==> src/rtl/cdb_arbiter_pkg.sv <==
// cdb_arbiter_pkg: PRF sizing, CDB packet type and the shared `SD delay macro
`ifndef SD
`define SD
`endif

package cdb_arbiter_pkg;
    localparam int PRF_SIZE   = 64;
    localparam int PRF_IDX    = $clog2(PRF_SIZE);
    localparam int CDB_DATA_W = 64;

    typedef struct packed {
        logic [CDB_DATA_W-1:0] value;
        logic [PRF_IDX-1:0]    tag;
        logic                  en;
    } cdb_packet_t;
endpackage

==> src/rtl/cdb_arbiter_rr_pick2.sv <==
// cdb_arbiter_rr_pick2: rr_pick2 picker, first two requesters at or after ptr_i in round-robin order
module cdb_arbiter_rr_pick2 #(
    parameter int N  = 4,
    parameter int PW = $clog2(N)
) (
    input  logic [N-1:0]  req_i,
    input  logic [PW-1:0] ptr_i,
    output logic [PW-1:0] g1_o,
    output logic [PW-1:0] g2_o,
    output logic          g1_v_o,
    output logic          g2_v_o
);
    logic [N-1:0]  rot;
    logic [PW-1:0] idx;

    // rotate the request vector so that ptr_i lands on bit 0
    always_comb begin
        rot = '0;
        idx = '0;
        for (int k = 0; k < N; k++) begin
            idx    = PW'((int'(ptr_i) + k) % N);
            rot[k] = req_i[idx];
        end
    end

    // double priority-encode the rotated vector and un-rotate the winners
    always_comb begin
        g1_o   = '0;
        g2_o   = '0;
        g1_v_o = 1'b0;
        g2_v_o = 1'b0;
        for (int k = 0; k < N; k++) begin
            if (rot[k] && !g1_v_o) begin
                g1_v_o = 1'b1;
                g1_o   = PW'((int'(ptr_i) + k) % N);
            end else if (rot[k] && !g2_v_o) begin
                g2_v_o = 1'b1;
                g2_o   = PW'((int'(ptr_i) + k) % N);
            end
        end
    end
endmodule

==> src/rtl/cdb_arbiter.sv <==
// cdb_arbiter: dual-slot round-robin CDB arbiter driving registered broadcasts to PRF/RS/ROB
module cdb_arbiter
    import cdb_arbiter_pkg::*;
#(
    parameter int NUM_FU = 4,
    parameter int DATA_W = CDB_DATA_W,
    parameter int TAG_W  = PRF_IDX
) (
    input  logic                          clock,
    input  logic                          reset,
    input  logic [NUM_FU-1:0]             fu_valid,
    input  logic [NUM_FU-1:0][TAG_W-1:0]  fu_tag,
    input  logic [NUM_FU-1:0][DATA_W-1:0] fu_value,
    output logic [NUM_FU-1:0]             fu_ready,
    input  logic                          flush,
    output logic [DATA_W-1:0]             CDB_value_1,
    output logic [TAG_W-1:0]              CDB_tag_1,
    output logic                          CDB_en_1,
    output logic [DATA_W-1:0]             CDB_value_2,
    output logic [TAG_W-1:0]              CDB_tag_2,
    output logic                          CDB_en_2
);
    localparam int PW = $clog2(NUM_FU);

    cdb_packet_t   s1_q, s1_d, s2_q, s2_d;
    logic [PW-1:0] rr_q, rr_d, g1, g2, last;
    logic          g1_v, g2_v;

    cdb_arbiter_rr_pick2 #(.N(NUM_FU)) u_pick (
        .req_i  (fu_valid),
        .ptr_i  (rr_q),
        .g1_o   (g1),
        .g2_o   (g2),
        .g1_v_o (g1_v),
        .g2_v_o (g2_v)
    );

    // grant the two picked FUs unless flushing or held in reset
    always_comb begin
        fu_ready = '0;
        if (!reset && !flush) begin
            if (g1_v) fu_ready[g1] = 1'b1;
            if (g2_v) fu_ready[g2] = 1'b1;
        end
    end

    // next broadcast slots and pointer; slot 2 keeps its payload when only one FU wins
    always_comb begin
        s1_d    = s1_q;
        s2_d    = s2_q;
        s1_d.en = 1'b0;
        s2_d.en = 1'b0;
        rr_d    = rr_q;
        last    = g2_v ? g2 : g1;
        if (flush) begin
            rr_d = '0;
        end else if (g1_v) begin
            s1_d = '{value: fu_value[g1], tag: fu_tag[g1], en: 1'b1};
            if (g2_v) s2_d = '{value: fu_value[g2], tag: fu_tag[g2], en: 1'b1};
            rr_d = (int'(last) == NUM_FU - 1) ? '0 : last + 1'b1;
        end
    end

    // registered CDB slots and round-robin pointer
    always_ff @(posedge clock or posedge reset) begin
        if (reset) begin
            s1_q <= '0;
            s2_q <= '0;
            rr_q <= '0;
        end else begin
            s1_q <= `SD s1_d;
            s2_q <= `SD s2_d;
            rr_q <= `SD rr_d;
        end
    end

    assign CDB_value_1 = s1_q.value;
    assign CDB_tag_1   = s1_q.tag;
    assign CDB_en_1    = s1_q.en;
    assign CDB_value_2 = s2_q.value;
    assign CDB_tag_2   = s2_q.tag;
    assign CDB_en_2    = s2_q.en;
endmodule

==> config.mk <==
export PLATFORM = ihp-sg13g2
export DESIGN_NAME = cdb_arbiter
export DESIGN_NICKNAME = d
export VERILOG_FILES = /design/src/rtl/cdb_arbiter_pkg.sv /design/src/rtl/cdb_arbiter_rr_pick2.sv /design/src/rtl/cdb_arbiter.sv
export SDC_FILE = /design/constraint.sdc
export NUM_CORES = 1
export LEC_CHECK = 0
export ABC_AREA = 1
export ABC_CLOCK_PERIOD_IN_PS = 5400
export BUFFER_PORTS_ARGS = -buffer_cell sg13g2_buf_2
export CAP_MARGIN = 40
export CORE_MARGIN = 24
export CORE_UTILIZATION = 52
export DETAILED_ROUTE_END_ITERATION = 7
export PLACE_DENSITY = 0.93
export SYNTH_ARGS = -nofsm -noshare
export SYNTH_HDL_FRONTEND = slang
export SYNTH_HIERARCHICAL = 1
export SYNTH_SLANG_ARGS = --single-unit
==> constraint.sdc <==
create_clock -name clock -period 5.4 [get_ports clock]
set_input_delay 1.08 -clock clock [delete_from_list [all_inputs] [get_ports clock]]
set_output_delay 1.08 -clock clock [all_outputs]
set_load 0.03 [all_outputs]
* After elaboration in Yosys (flattened, before gate mapping) *
Index checks and enable logic that the tools add are counted.

operators by class
  magnitude comparators = 8
  add/subtract/negate cells = 4
  mux-type cells = 53
  bitwise gates (word level) = 2
  reductions and logical operators = 18
  eq/ne operators = 1

operators by type and width
  kind                   number
  $bmux W64 S2           2
  $mux W64               2
  $mux W2                14
  $bmux W6 S2            2
  $mux W1                21
  $lt A2 B3 Y1 const B   6
  $mux W4                4
  $mux W6                2
  $bmux W1 S2            4
  $logic_and A1 B1 Y1    8
  $logic_not A1 Y1       7
  $add A2 B1 Y2 const B  2
  $add A2 B2 Y2 const B  2
  $demux W1 S2           2
  $ge A2 B1 Y1 const B   2
  $or A4 B4 Y4           1
  $reduce_and A3 Y1      1
  $eq A2 B1 Y1 const B   1
  $reduce_and A2 Y1      1
  $reduce_bool A2 Y1     1
  $not A1 Y1             1

storage, ports and cells
  register bits after elaboration = 144
  output and inout bits = 146

* Depth between registers and ports, before layout *
Gate-level depths: netlist of the first run.

  word-level depth = 21
  mapped depth = 18
  gate-level depth less buffers = 16

* By module *
Netlist of the first run, hierarchy kept.

by module, submodules not included
  module                cells each  times used  area an instance (µm²)
  cdb_arbiter           1497        1           18009.6
  cdb_arbiter_rr_pick2  76          1           615.0

* Worst setup path before layout of the first run *
OpenSTA, ideal clock, no wires.

  path type = input -> output
  start = input port reset
  end = output port fu_ready[2]
  cell stages on the path = 3
  setup slack = 0.386 ns
  data arrival time = 3.934 ns
  cell sequence = inv_1 > nand2_1 > a21oi_1

on the way
  cells in the longest elaborated chain, start to end = 3

RTL lines
  element                            RTL line           text
  start: declaration                 cdb_arbiter.sv:10  input logic reset,
  $logic_not A1 Y1 (no source line)  --
  $logic_and A1 B1 Y1                cdb_arbiter.sv:41  if (!reset && !flush) begin
  $mux W4                            cdb_arbiter.sv:41
  end: declaration                   cdb_arbiter.sv:14  output logic [NUM_FU-1:0] fu_ready,

Every way passes these cells.

* Final worst setup path of the first run *
  start = input port fu_valid[3]
  end = output port fu_ready[1]

on the way
  cells in the longest elaborated chain, start to end = 21

RTL lines
  element                                    RTL line                    text
  start: declaration                         cdb_arbiter.sv:11           input logic [NUM_FU-1:0] fu_valid,
  $bmux W1 S2                                cdb_arbiter_rr_pick2.sv:22  rot[k] = req_i[idx];
  $mux W1 (not written as such)              cdb_arbiter_rr_pick2.sv:22
  $mux W1                                    cdb_arbiter_rr_pick2.sv:33  if (rot[k] && !g1_v_o) begin
  $logic_not A1 Y1                           cdb_arbiter_rr_pick2.sv:33
  $logic_and A1 B1 Y1                        cdb_arbiter_rr_pick2.sv:33
  $mux W1                                    cdb_arbiter_rr_pick2.sv:33
  $logic_not A1 Y1                           cdb_arbiter_rr_pick2.sv:33
  $logic_and A1 B1 Y1                        cdb_arbiter_rr_pick2.sv:33
  [4 not listed]                             --
  named net g1[0]                            cdb_arbiter.sv:26           logic [PW-1:0] rr_q, rr_d, g1, g2, last;
  [1 not listed]                             --
  $logic_and A1 B1 Y1 (not written as such)  cdb_arbiter.sv:42           if (g1_v) fu_ready[g1] = 1'b1;
  $mux W1 (not written as such)              cdb_arbiter.sv:42
  $demux W1 S2 (*)                           cdb_arbiter.sv:42
  $mux W4 (*)                                cdb_arbiter.sv:42
  $mux W4 (*)                                cdb_arbiter.sv:41
  $or A4 B4 Y4 (no source line)              --
  $mux W4 (*)                                cdb_arbiter.sv:43           if (g2_v) fu_ready[g2] = 1'b1;
  $mux W4 (*)                                cdb_arbiter.sv:41

The timed path passes the listed nets; every way through them passes the cells marked *. The select of a mux whose other input is x is not followed.

==> out/results.txt, run 1 <==
via count - 12980
Residual DRC - 0
RD Place Congestion - 0.6138
Fmax - 0.2536 GHz
CTS tree - built
Antenna Cells - 0
number of tapcells - 0
Post-Route WL - 63.61 mm
Die X - 237.3 um
gr ovfl total - 0
Clock Latency Late Sink - 370 ps
CTS Root Cell - buf_8
share of cells above drive strength 1 - 0.2309
Crit Path Max Fanout - 8
# rows - 49
Net Count, Synth - 1860
fin cells - 2135
CTS H-tree depth - 5
Slew Limit Fails - 0
# clock sinks - 144
initial antenna violation count - 0
post-DP HPWL - 52.85 mm
post-route ant nets - 0
Yosys warnings - 4
commonest non-fill, non-tap cell in the layout - buf_2
fillers - 1763
Distinct cells, synth - 19
Setup Crit Path Kind - input pin to output pin
Tot GR Track Use - 0.1450
Synth top area share - 0.3788
slew margin rel. - 0.7991
P&R area growth vs syn - 30.26%
Pre-Repair DR Iteration Count - 5
Max Cap Viol - 0
synthesized area - 18620 um^2
Avg Inst Size Synth - 11.84 um^2
cts bufs inserted - 49
clock slew at reported path FFs - 30 ps
Buf/Inv on CP - 5
initial detailed-routing violation count - 1264
critical path launch point type - input pin
die span in y - 237.3 um
slowest CP cell - buf_1
share of the yosys chip area belonging to registers - 0.3788
hold crit path type - flip-flop to flip-flop
critical-path cell list - buf_2 > nand2_1 > a21oi_1 > nor2_1 > nand2_2 > nor2_2 > nand2_2 > a22oi_1 > buf_1 > buf_1 > inv_1 > nor2_2 > a22oi_1 > nor2_1 > buf_2
post-CTS setup buffers - 0
outcome - complete, but fails checks
synthesized flop and latch total - 144
post-synth top area cell - dfrbpq_1
delay-heaviest family, CP - buffers and inverters
most frequent cells in the layout - buf_2, nor2_1, nand2_1, nand3_1, buf_1
CP endpoint kind - output pin
placed insts - 2070
fin crit period - 3943 ps
critical path arrival - 2860 ps
vias in the first global route - 12860
RSZ-0062 raised after global routing - no
CP max stage delay - 230 ps
Data required, critical path - 4320 ps
Port Buffer Count - 432
post-layout net count - 2408
largest net degree at the start of global routing - 17
synth top area cells - dfrbpq_1, nand3_1, nor2_1
Initial Utilization - 0.5317
global-route wire length before repair - 92.46 mm
max-fanout violation count - 1
die area - 56290 um^2
IO Pins - 433
Worst Tran Pin Value - 503.7 ps
CTS Hold Bufs - 0
failing checks - fanout limit
DR WL/cell - 29.79 um
Final period util - 0.7302
Final Hold Viols - 0
final worst clock skew - 6.652 ps
core region area - 35030 um^2
DR vias/cell - 6.081
CTS max path bufs - 3
Mapped Cells - 1573
# resized after CTS - 0
Setup violations, final - 0
Sum Neg Setup Slack - 0 ps
logic make-up after synthesis:
kind of cell	share of synthesized area
XOR/XNOR	0.001559
AO/OA/AOI/OAI	0.07637
buffers and inverters	0.09079
flip-flops	0.3788
AND/OR/NAND/NOR	0.4525
flip-flops by register name, indices dropped and copies added (netlist names):
| signal | cells |
|---|---|
| CDB_tag_2 | 6 |
| CDB_tag_1 | 6 |
| CDB_value_2 | 64 |
| CDB_en_2 | 1 |
| rr_q | 2 |
| CDB_en_1 | 1 |
| CDB_value_1 | 64 |
Yosys cell counts (all sizes together):
cell	number
nor2	353
nand2	330
nand3	287
dfrbpq	144
buf	111
inv	98
o21ai	91
nor2b	71
a21oi	61
nand2b	21
a22oi	4
xnor2	1
xor2	1
worst paths after layout:
kind | startpoint | to | slack, ps | cells past startpoint
max in group asynchronous | reset | CDB_value_1[14] | 2750 | 9
hold / removal | CDB_value_2[6] | CDB_value_2[6] | 310 | 2
min in group asynchronous | reset | CDB_value_1[53] | 1260 | 3
setup / recovery | fu_valid[3] | fu_ready[1] | 1460 | 15
setup reg to reg | rr_q[0] | CDB_value_1[52] | 1940 | 21
hold reg to reg | CDB_value_2[6] | CDB_value_2[6] | 310 | 2
routing by layer:
layer   part of all wire  wire, um  GRT usage  vias up
Metal3              0.44     28070     0.2250      894
Metal5            0.0022       141  0.0008719        -
Metal2              0.45     28690     0.3436     5817
Metal1                 -         -          -     6254
Metal4              0.11      6713    0.02556       19
area by class of cell:
type | instances | area (um^2) | share of cell area
Sequential cell | 144 | 7054 | 0.2908
Clock buffer | 49 | 1504 | 0.06200
Clock inverter | 16 | 87.09 | 0.003590
Multi-Input combinational cell | 1220 | 9879 | 0.4072
Timing Repair Buffer | 608 | 5198 | 0.2143
Inverter | 98 | 537.1 | 0.02214
metrics by stage:
step | worst slack (ps) | hold WS [ps] | utilization | area (um^2)
after global routing | 1356 | 314.3 | 0.6926 | 24260
after global placement | 1651 | 296.2 | 0.6472 | 22670
final | 1457 | 306.8 | 0.6926 | 24260
after CTS | 1522 | 308.0 | 0.6926 | 24260
after floorplan | 386.0 | 313.9 | - | 18620
after detailed placement | 1490 | 299.3 | 0.6472 | 22670
worst reg2reg max path, stage by stage, from the launching register on:
cell and delay [ps]:
dfrbpq_1 260, buf_1 210, inv_1 160, nand2_1 100
a21oi_1 80, nor2_1 150, nand2_2 110, nor2_2 120
nand2_2 80, a22oi_1 190, buf_1 230, buf_1 220
inv_1 80, nor2_2 60, buf_1 220, buf_1 240
buf_1 220, buf_1 200, buf_1 190, a21oi_1 90
nor2b_1 80, nor2_1 50
Power of run 1 is left out: the tool's default activity adds up to more than one toggle a clock period on the data nets, which glitch-free logic cannot reach.
==> inputs of run 2 (changes only) <==
ABC_CLOCK_PERIOD_IN_PS = 3900   (was 5400)
clock period = 3.9 ns   (was 5.4 ns; I/O delays follow)
==> out/results.txt, run 2 (synthesis results as in run 1) <==
Crit Path Max Fanout - 8 (unchanged)
Sum Neg Setup Slack - 0 ps (unchanged)
Final period util - 0.8257
Max Cap Viol - 0 (unchanged)
IO Pins - 433 (unchanged)
Initial Utilization - 0.5317 (unchanged)
# clock sinks - 144 (unchanged)
CTS Hold Bufs - 0 (unchanged)
final worst clock skew - 5.405 ps (-1.246 ps)
Pre-Repair DR Iteration Count - 5 (unchanged)
CTS H-tree depth - 5 (unchanged)
largest net degree at the start of global routing - 17 (unchanged)
share of cells above drive strength 1 - 0.2324 (+0.001514)
gr ovfl total - 0 (unchanged)
critical path arrival - 2440 ps (-420 ps)
initial detailed-routing violation count - 1294 (+2.4%)
post-route ant nets - 0 (unchanged)
WL Metal4 - 6.311 mm (-6.0%)
Setup violations, final - 0 (unchanged)
die area - 56290 um^2 (unchanged)
failing checks - fanout limit
DR WL/cell - 29.92 um (+0.42%)
Worst Tran Pin Value - 414.7 ps (-88.99 ps)
cts bufs inserted - 49 (unchanged)
Metal3 wire len - 27.84 mm (-0.80%)
CTS max path bufs - 3 (unchanged)
CP endpoint kind - output pin
RSZ-0062 raised after global routing - no
Antenna Cells - 0 (unchanged)
initial antenna violation count - 0 (unchanged)
post-DP HPWL - 52.89 mm (about the same)
placed insts - 2069 (-0.048%)
core region area - 35030 um^2 (unchanged)
Slew Limit Fails - 0 (unchanged)
CTS Root Cell - buf_8
fin crit period - 3220 ps
outcome - complete, but fails checks
Residual DRC - 0 (unchanged)
Die X - 237.3 um (unchanged)
Final Hold Viols - 0 (unchanged)
vias in the first global route - 12780 (-0.61%)
Fmax - 0.3105 GHz
P&R area growth vs syn - 30.31% (about the same)
DR vias/cell - 6.179 (+1.6%)
critical path launch point type - input pin
RD Place Congestion - 0.6101 (-0.60%)
Setup Crit Path Kind - input pin to output pin
die span in y - 237.3 um (unchanged)
Clock Latency Late Sink - 380 ps (about the same)
Tot GR Track Use - 0.1449 (about the same)
commonest non-fill, non-tap cell in the layout - buf_2
slew margin rel. - 0.8346 (+0.03549)
# resized after CTS - 0 (unchanged)
most frequent cells in the layout - buf_2, nor2_1, nand2_1, nand3_1, buf_1
global-route wire length before repair - 92.88 mm (+0.46%)
CTS tree - built
Metal2 wire length - 29.33 mm (+2.2%)
hold crit path type - flip-flop to flip-flop
# rows - 49 (unchanged)
fillers - 1799 (+2.0%)
Port Buffer Count - 432 (unchanged)
post-layout net count - 2407 (-0.042%)
fin cells - 2134 (-0.047%)
post-CTS setup buffers - 0 (unchanged)
via count - 13190 (+1.5%)
clock slew at reported path FFs - 30 ps (about the same)
Data required, critical path - 3120 ps (-1200 ps)
number of tapcells - 0 (unchanged)
max-fanout violation count - 1 (unchanged)
Post-Route WL - 63.85 mm (+0.38%)
## run 2: routing by layer
metal / part of all wire / vias up / global-route usage
Metal1: - / 6250 / -
Metal3: 0.44 / 951 / 0.2230
Metal4: 0.099 / 40 / 0.01618
Metal2: 0.46 / 5944 / 0.3542
Metal5: 0.0058 / - / 0.001557
## run 2: path summary, 6_finish.rpt
path / from / to / slack (ps) / cells after the start
min in group asynchronous: reset / CDB_value_1[45] / 730 / 2
setup / recovery: fu_valid[3] / fu_ready[0] / 680 / 13
setup reg to reg: rr_q[0] / CDB_value_2[38] / 900 / 19
hold reg to reg: CDB_tag_2[0] / CDB_tag_2[0] / 310 / 2
hold / removal: CDB_tag_2[0] / CDB_tag_2[0] / 310 / 2
max in group asynchronous: reset / CDB_value_1[11] / 2140 / 7
## run 2: through the flow
step | area, um^2 | hold slack [ps] | worst slack [ps] | util
floorplan | 18630 | 313.9 | 680.6 | -
global placement | 22680 | 297.2 | 751.9 | 0.6474
detailed placement | 22680 | 299.2 | 530.5 | 0.6474
CTS | 24270 | 306.9 | 721.9 | 0.6928
global route | 24270 | 323.9 | 451.7 | 0.6928
finish | 24270 | 305.4 | 679.8 | 0.6928
## run 2: layout make-up
| cell class | instances | area, um^2 | share of cell area |
|---|---|---|---|
| inverter | 98 | 538.9 | 0.02220 |
| timing repair buffer | 607 | 5206 | 0.2145 |
| multi-input combinational | 1220 | 9879 | 0.4071 |
| clock inverter | 16 | 87.09 | 0.003589 |
| sequential | 144 | 7054 | 0.2907 |
| clock buffer | 49 | 1504 | 0.06198 |
## run 2: critical path, cell delays in order
cell	delay (ps)
buf_2	70
nand2_1	70
a21oi_1	120
nor2_1	160
nand2_2	110
nor2_1	90
inv_1	60
nand2_1	50
a21oi_1	160
nor2_1	380
a22oi_1	150
nor2_1	90
buf_2	140
Power of run 2 is left out for the same reason.
==> inputs of run 3 (changes only) <==
ABC_AREA = 0   (was 1)
ABC_CLOCK_PERIOD_IN_PS = 3200   (was 3900)
CORE_UTILIZATION = 50   (was 52)
PLACE_DENSITY = 0.92   (was 0.93)
clock period = 3.2 ns   (was 3.9 ns; I/O delays follow)
==> out/results.txt, run 3 <==
outcome - complete, but fails checks
failing checks - fanout limit
Slew Limit Fails - 0 (unchanged)
clock slew at reported path FFs - 20 ps (about the same)
Net Count, Synth - 845 (-55%)
Synth top cells by count - dfrbpq_1, mux2_1, mux4_1
Multi-input gate area - 8533 um^2 (-14%)
Worst Tran Pin Value - 449.3 ps (+34.59 ps)
gr ovfl total - 0 (unchanged)
share of cells above drive strength 1 - 0.4450 (+0.2126)
Avg Inst Size Synth - 29.74 um^2 (+150%)
delay-heaviest family, CP - buffers and inverters
Post-Route WL - 46.52 mm (-27%)
die span in y - 230.2 um (-3.0%)
slew margin rel. - 0.8208 (-0.01380)
commonest non-fill, non-tap cell in the layout - buf_2
Antenna Cells - 0 (unchanged)
CP max stage delay - 240 ps (-140 ps)
critical-path cell list - buf_2 > buf_1 > inv_1 > nor4_1 > nor4_1 > o21ai_1 > a21o_1 > buf_1 > nand3_1 > a21oi_1 > buf_2
cts bufs inserted - 49 (unchanged)
PD cells - 397.5 nW/um^2
vias in the first global route - 7952 (-38%)
synthesized flop and latch total - 144 (unchanged)
Yosys warnings - 4 (unchanged)
Data required, critical path - 2560 ps (-560 ps)
global-route wire length before repair - 65.66 mm (-29%)
Port Buffer Count - 432 (unchanged)
Synth top area share - 0.4252 (+0.04639)
Fmax - 0.3622 GHz
fin crit period - 2761 ps
critical path launch point type - input pin
die area - 52980 um^2 (-5.9%)
Metal3 Usage GRT - 0.1851 (-0.03791)
initial antenna violation count - 0 (unchanged)
slowest CP cell - buf_1
Mapped Cells - 558 (-65%)
Residual DRC - 0 (unchanged)
hold crit path type - flip-flop to flip-flop
DR WL/cell - 42.25 um (+41%)
most frequent cells in the layout - buf_2, dfrbpq_1, mux4_1, mux2_1, buf_1
Leak Pwr - 861.7 nW
# rows - 47 (-4.1%)
initial detailed-routing violation count - 428 (-67%)
Buf/Inv on CP - 5 (+2)
Setup Crit Path Kind - input pin to output pin
Tot GR Track Use - 0.1131 (-0.03179)
RD Place Congestion - 0.6503 (+6.6%)
Setup violations, final - 0 (unchanged)
number of tapcells - 0 (unchanged)
# resized after CTS - 0 (unchanged)
post-DP HPWL - 39.16 mm (-26%)
RSZ-0062 raised after global routing - no
Final period util - 0.8629
final worst clock skew - 5.314 ps (-0.09184 ps)
fillers - 1347 (-25%)
post-layout net count - 1374 (-43%)
VDD IR max - 7005 uV
synthesized area - 16590 um^2 (-11%)
synth top area cells - dfrbpq_1, mux4_1, mux2_1
global routing usage on Metal2 - 0.2725 (-0.08164)
largest net degree at the start of global routing - 17 (unchanged)
P&R area growth vs syn - 32.00%
IO Pins - 433 (unchanged)
share of the yosys chip area belonging to registers - 0.4252 (+0.04639)
Pre-Repair DR Iteration Count - 4 (-1)
Distinct cells, synth - 29 (+10)
Die X - 230.2 um (-3.0%)
cell with the most instances after synthesis - dfrbpq_1
post-route ant nets - 0 (unchanged)
top_reg_cell synth - dfrbpq_1
CTS Root Cell - buf_8
Final Hold Viols - 0 (unchanged)
max-fanout violation count - 1 (unchanged)
CP endpoint kind - output pin
Sum Neg Setup Slack - 0 ps (unchanged)
via count - 7161 (-46%)
post-CTS setup buffers - 0 (unchanged)
sequential cell area - 7054 um^2 (unchanged)
Hold WS - 313.5 ps (+8.138 ps)
CTS tree - built
Crit Path Max Fanout - 7 (-1)
Clock Latency Late Sink - 370 ps (about the same)
critical path arrival - 2120 ps (-320 ps)
Max Cap Viol - 0 (unchanged)
# clock sinks - 144 (unchanged)
Initial Utilization - 0.5134 (-0.01831)
Metal4 Resource Use GR - 0.004177 (-0.01201)
CTS max path bufs - 3 (unchanged)
CTS Hold Bufs - 0 (unchanged)
core region area - 32320 um^2 (-7.7%)
CTS H-tree depth - 5 (unchanged)
DR vias/cell - 6.504 (+5.3%)
Most Crowded Layer GR - Metal2
post-synth top area cell - dfrbpq_1
==> run 3: changes by cell type in the layout (fill, tap and decap cells not counted), sizes merged, moves of 16 or more <==
| cell | previous run | this run |
|---|---|---|
| a21oi | 61 | 7 |
| buf | 656 | 584 |
| inv | 114 | 23 |
| mux2 | 0 | 140 |
| mux4 | 0 | 140 |
| nand2 | 330 | 8 |
| nand2b | 21 | 5 |
| nand3 | 287 | 4 |
| nor2 | 353 | 10 |
| nor2b | 71 | 3 |
| o21ai | 91 | 9 |
==> run 3: per-stage QoR <==
stage	total power, mW	util	instances	cell area, um^2	setup slack, ps
after floorplan	5.615	-	558	16590	848.9
after global placement	6.505	0.6284	1036	20310	454.4
after detailed placement	6.568	0.6284	1036	20310	408.0
after CTS	8.742	0.6777	1101	21900	452.5
after global routing	9.024	0.6777	1101	21900	271.1
final	8.707	0.6777	1101	21900	438.9
==> run 3: cells by family after synthesis <==
family | after synthesis | synth area share
muxes | 280 | 0.4746
xor gates and xnor gates | 2 | 0.001750
DFF | 144 | 0.4252
buffers and inverters | 64 | 0.06058
AOI/OAI and AO/OA | 23 | 0.01388
and+or+nand+nor | 45 | 0.02406
==> run 3: final timing paths <==
kind / start / endpoint / slack (ps) / cells after the start
setup / recovery: fu_valid[2] / fu_ready[3] / 440 / 11
hold / removal: CDB_value_1[50] / CDB_value_1[50] / 310 / 1
max in group asynchronous: reset / CDB_value_1[54] / 1790 / 5
hold reg to reg: CDB_value_1[50] / CDB_value_1[50] / 310 / 1
setup reg to reg: rr_q[1] / CDB_value_2[57] / 860 / 11
min in group asynchronous: reset / rr_q[1] / 590 / 2
==> run 3: per-layer routing <==
metal / vias up / wire length (um) / share of wire
Metal3: 170 / 21800 / 0.47
Metal5: - / 0 / 0
Metal4: 0 / 1318 / 0.028
Metal1: 3600 / - / -
Metal2: 3391 / 23400 / 0.50
==> run 3: where the power goes <==
part           switching [mW]  total [mW]  internal (mW)
clock                   0.653        2.15           1.50
sequential              0.229        3.50           3.27
combinational            1.51        3.06           1.55
total                    2.39        8.71           6.31
==> run 3: layout make-up <==
cell class,count,area share
Multi-Input combinational cell,350,0.3896
Sequential cell,144,0.3221
Timing Repair Buffer,535,0.2135
Clock buffer,49,0.06868
Clock inverter,16,0.003976
Inverter,7,0.002154
==> run 3: worst reg2reg max path, stage delays in order (launching register included) <==
cell and delay (ps):
dfrbpq_1 200, buf_1 130, buf_1 160, nor4_1 210
nor4_1 90, o21ai_1 50, a21o_1 220, buf_1 240
buf_1 230, buf_1 290, mux4_1 290, mux2_1 110
(Power assumes the default switching activity.)
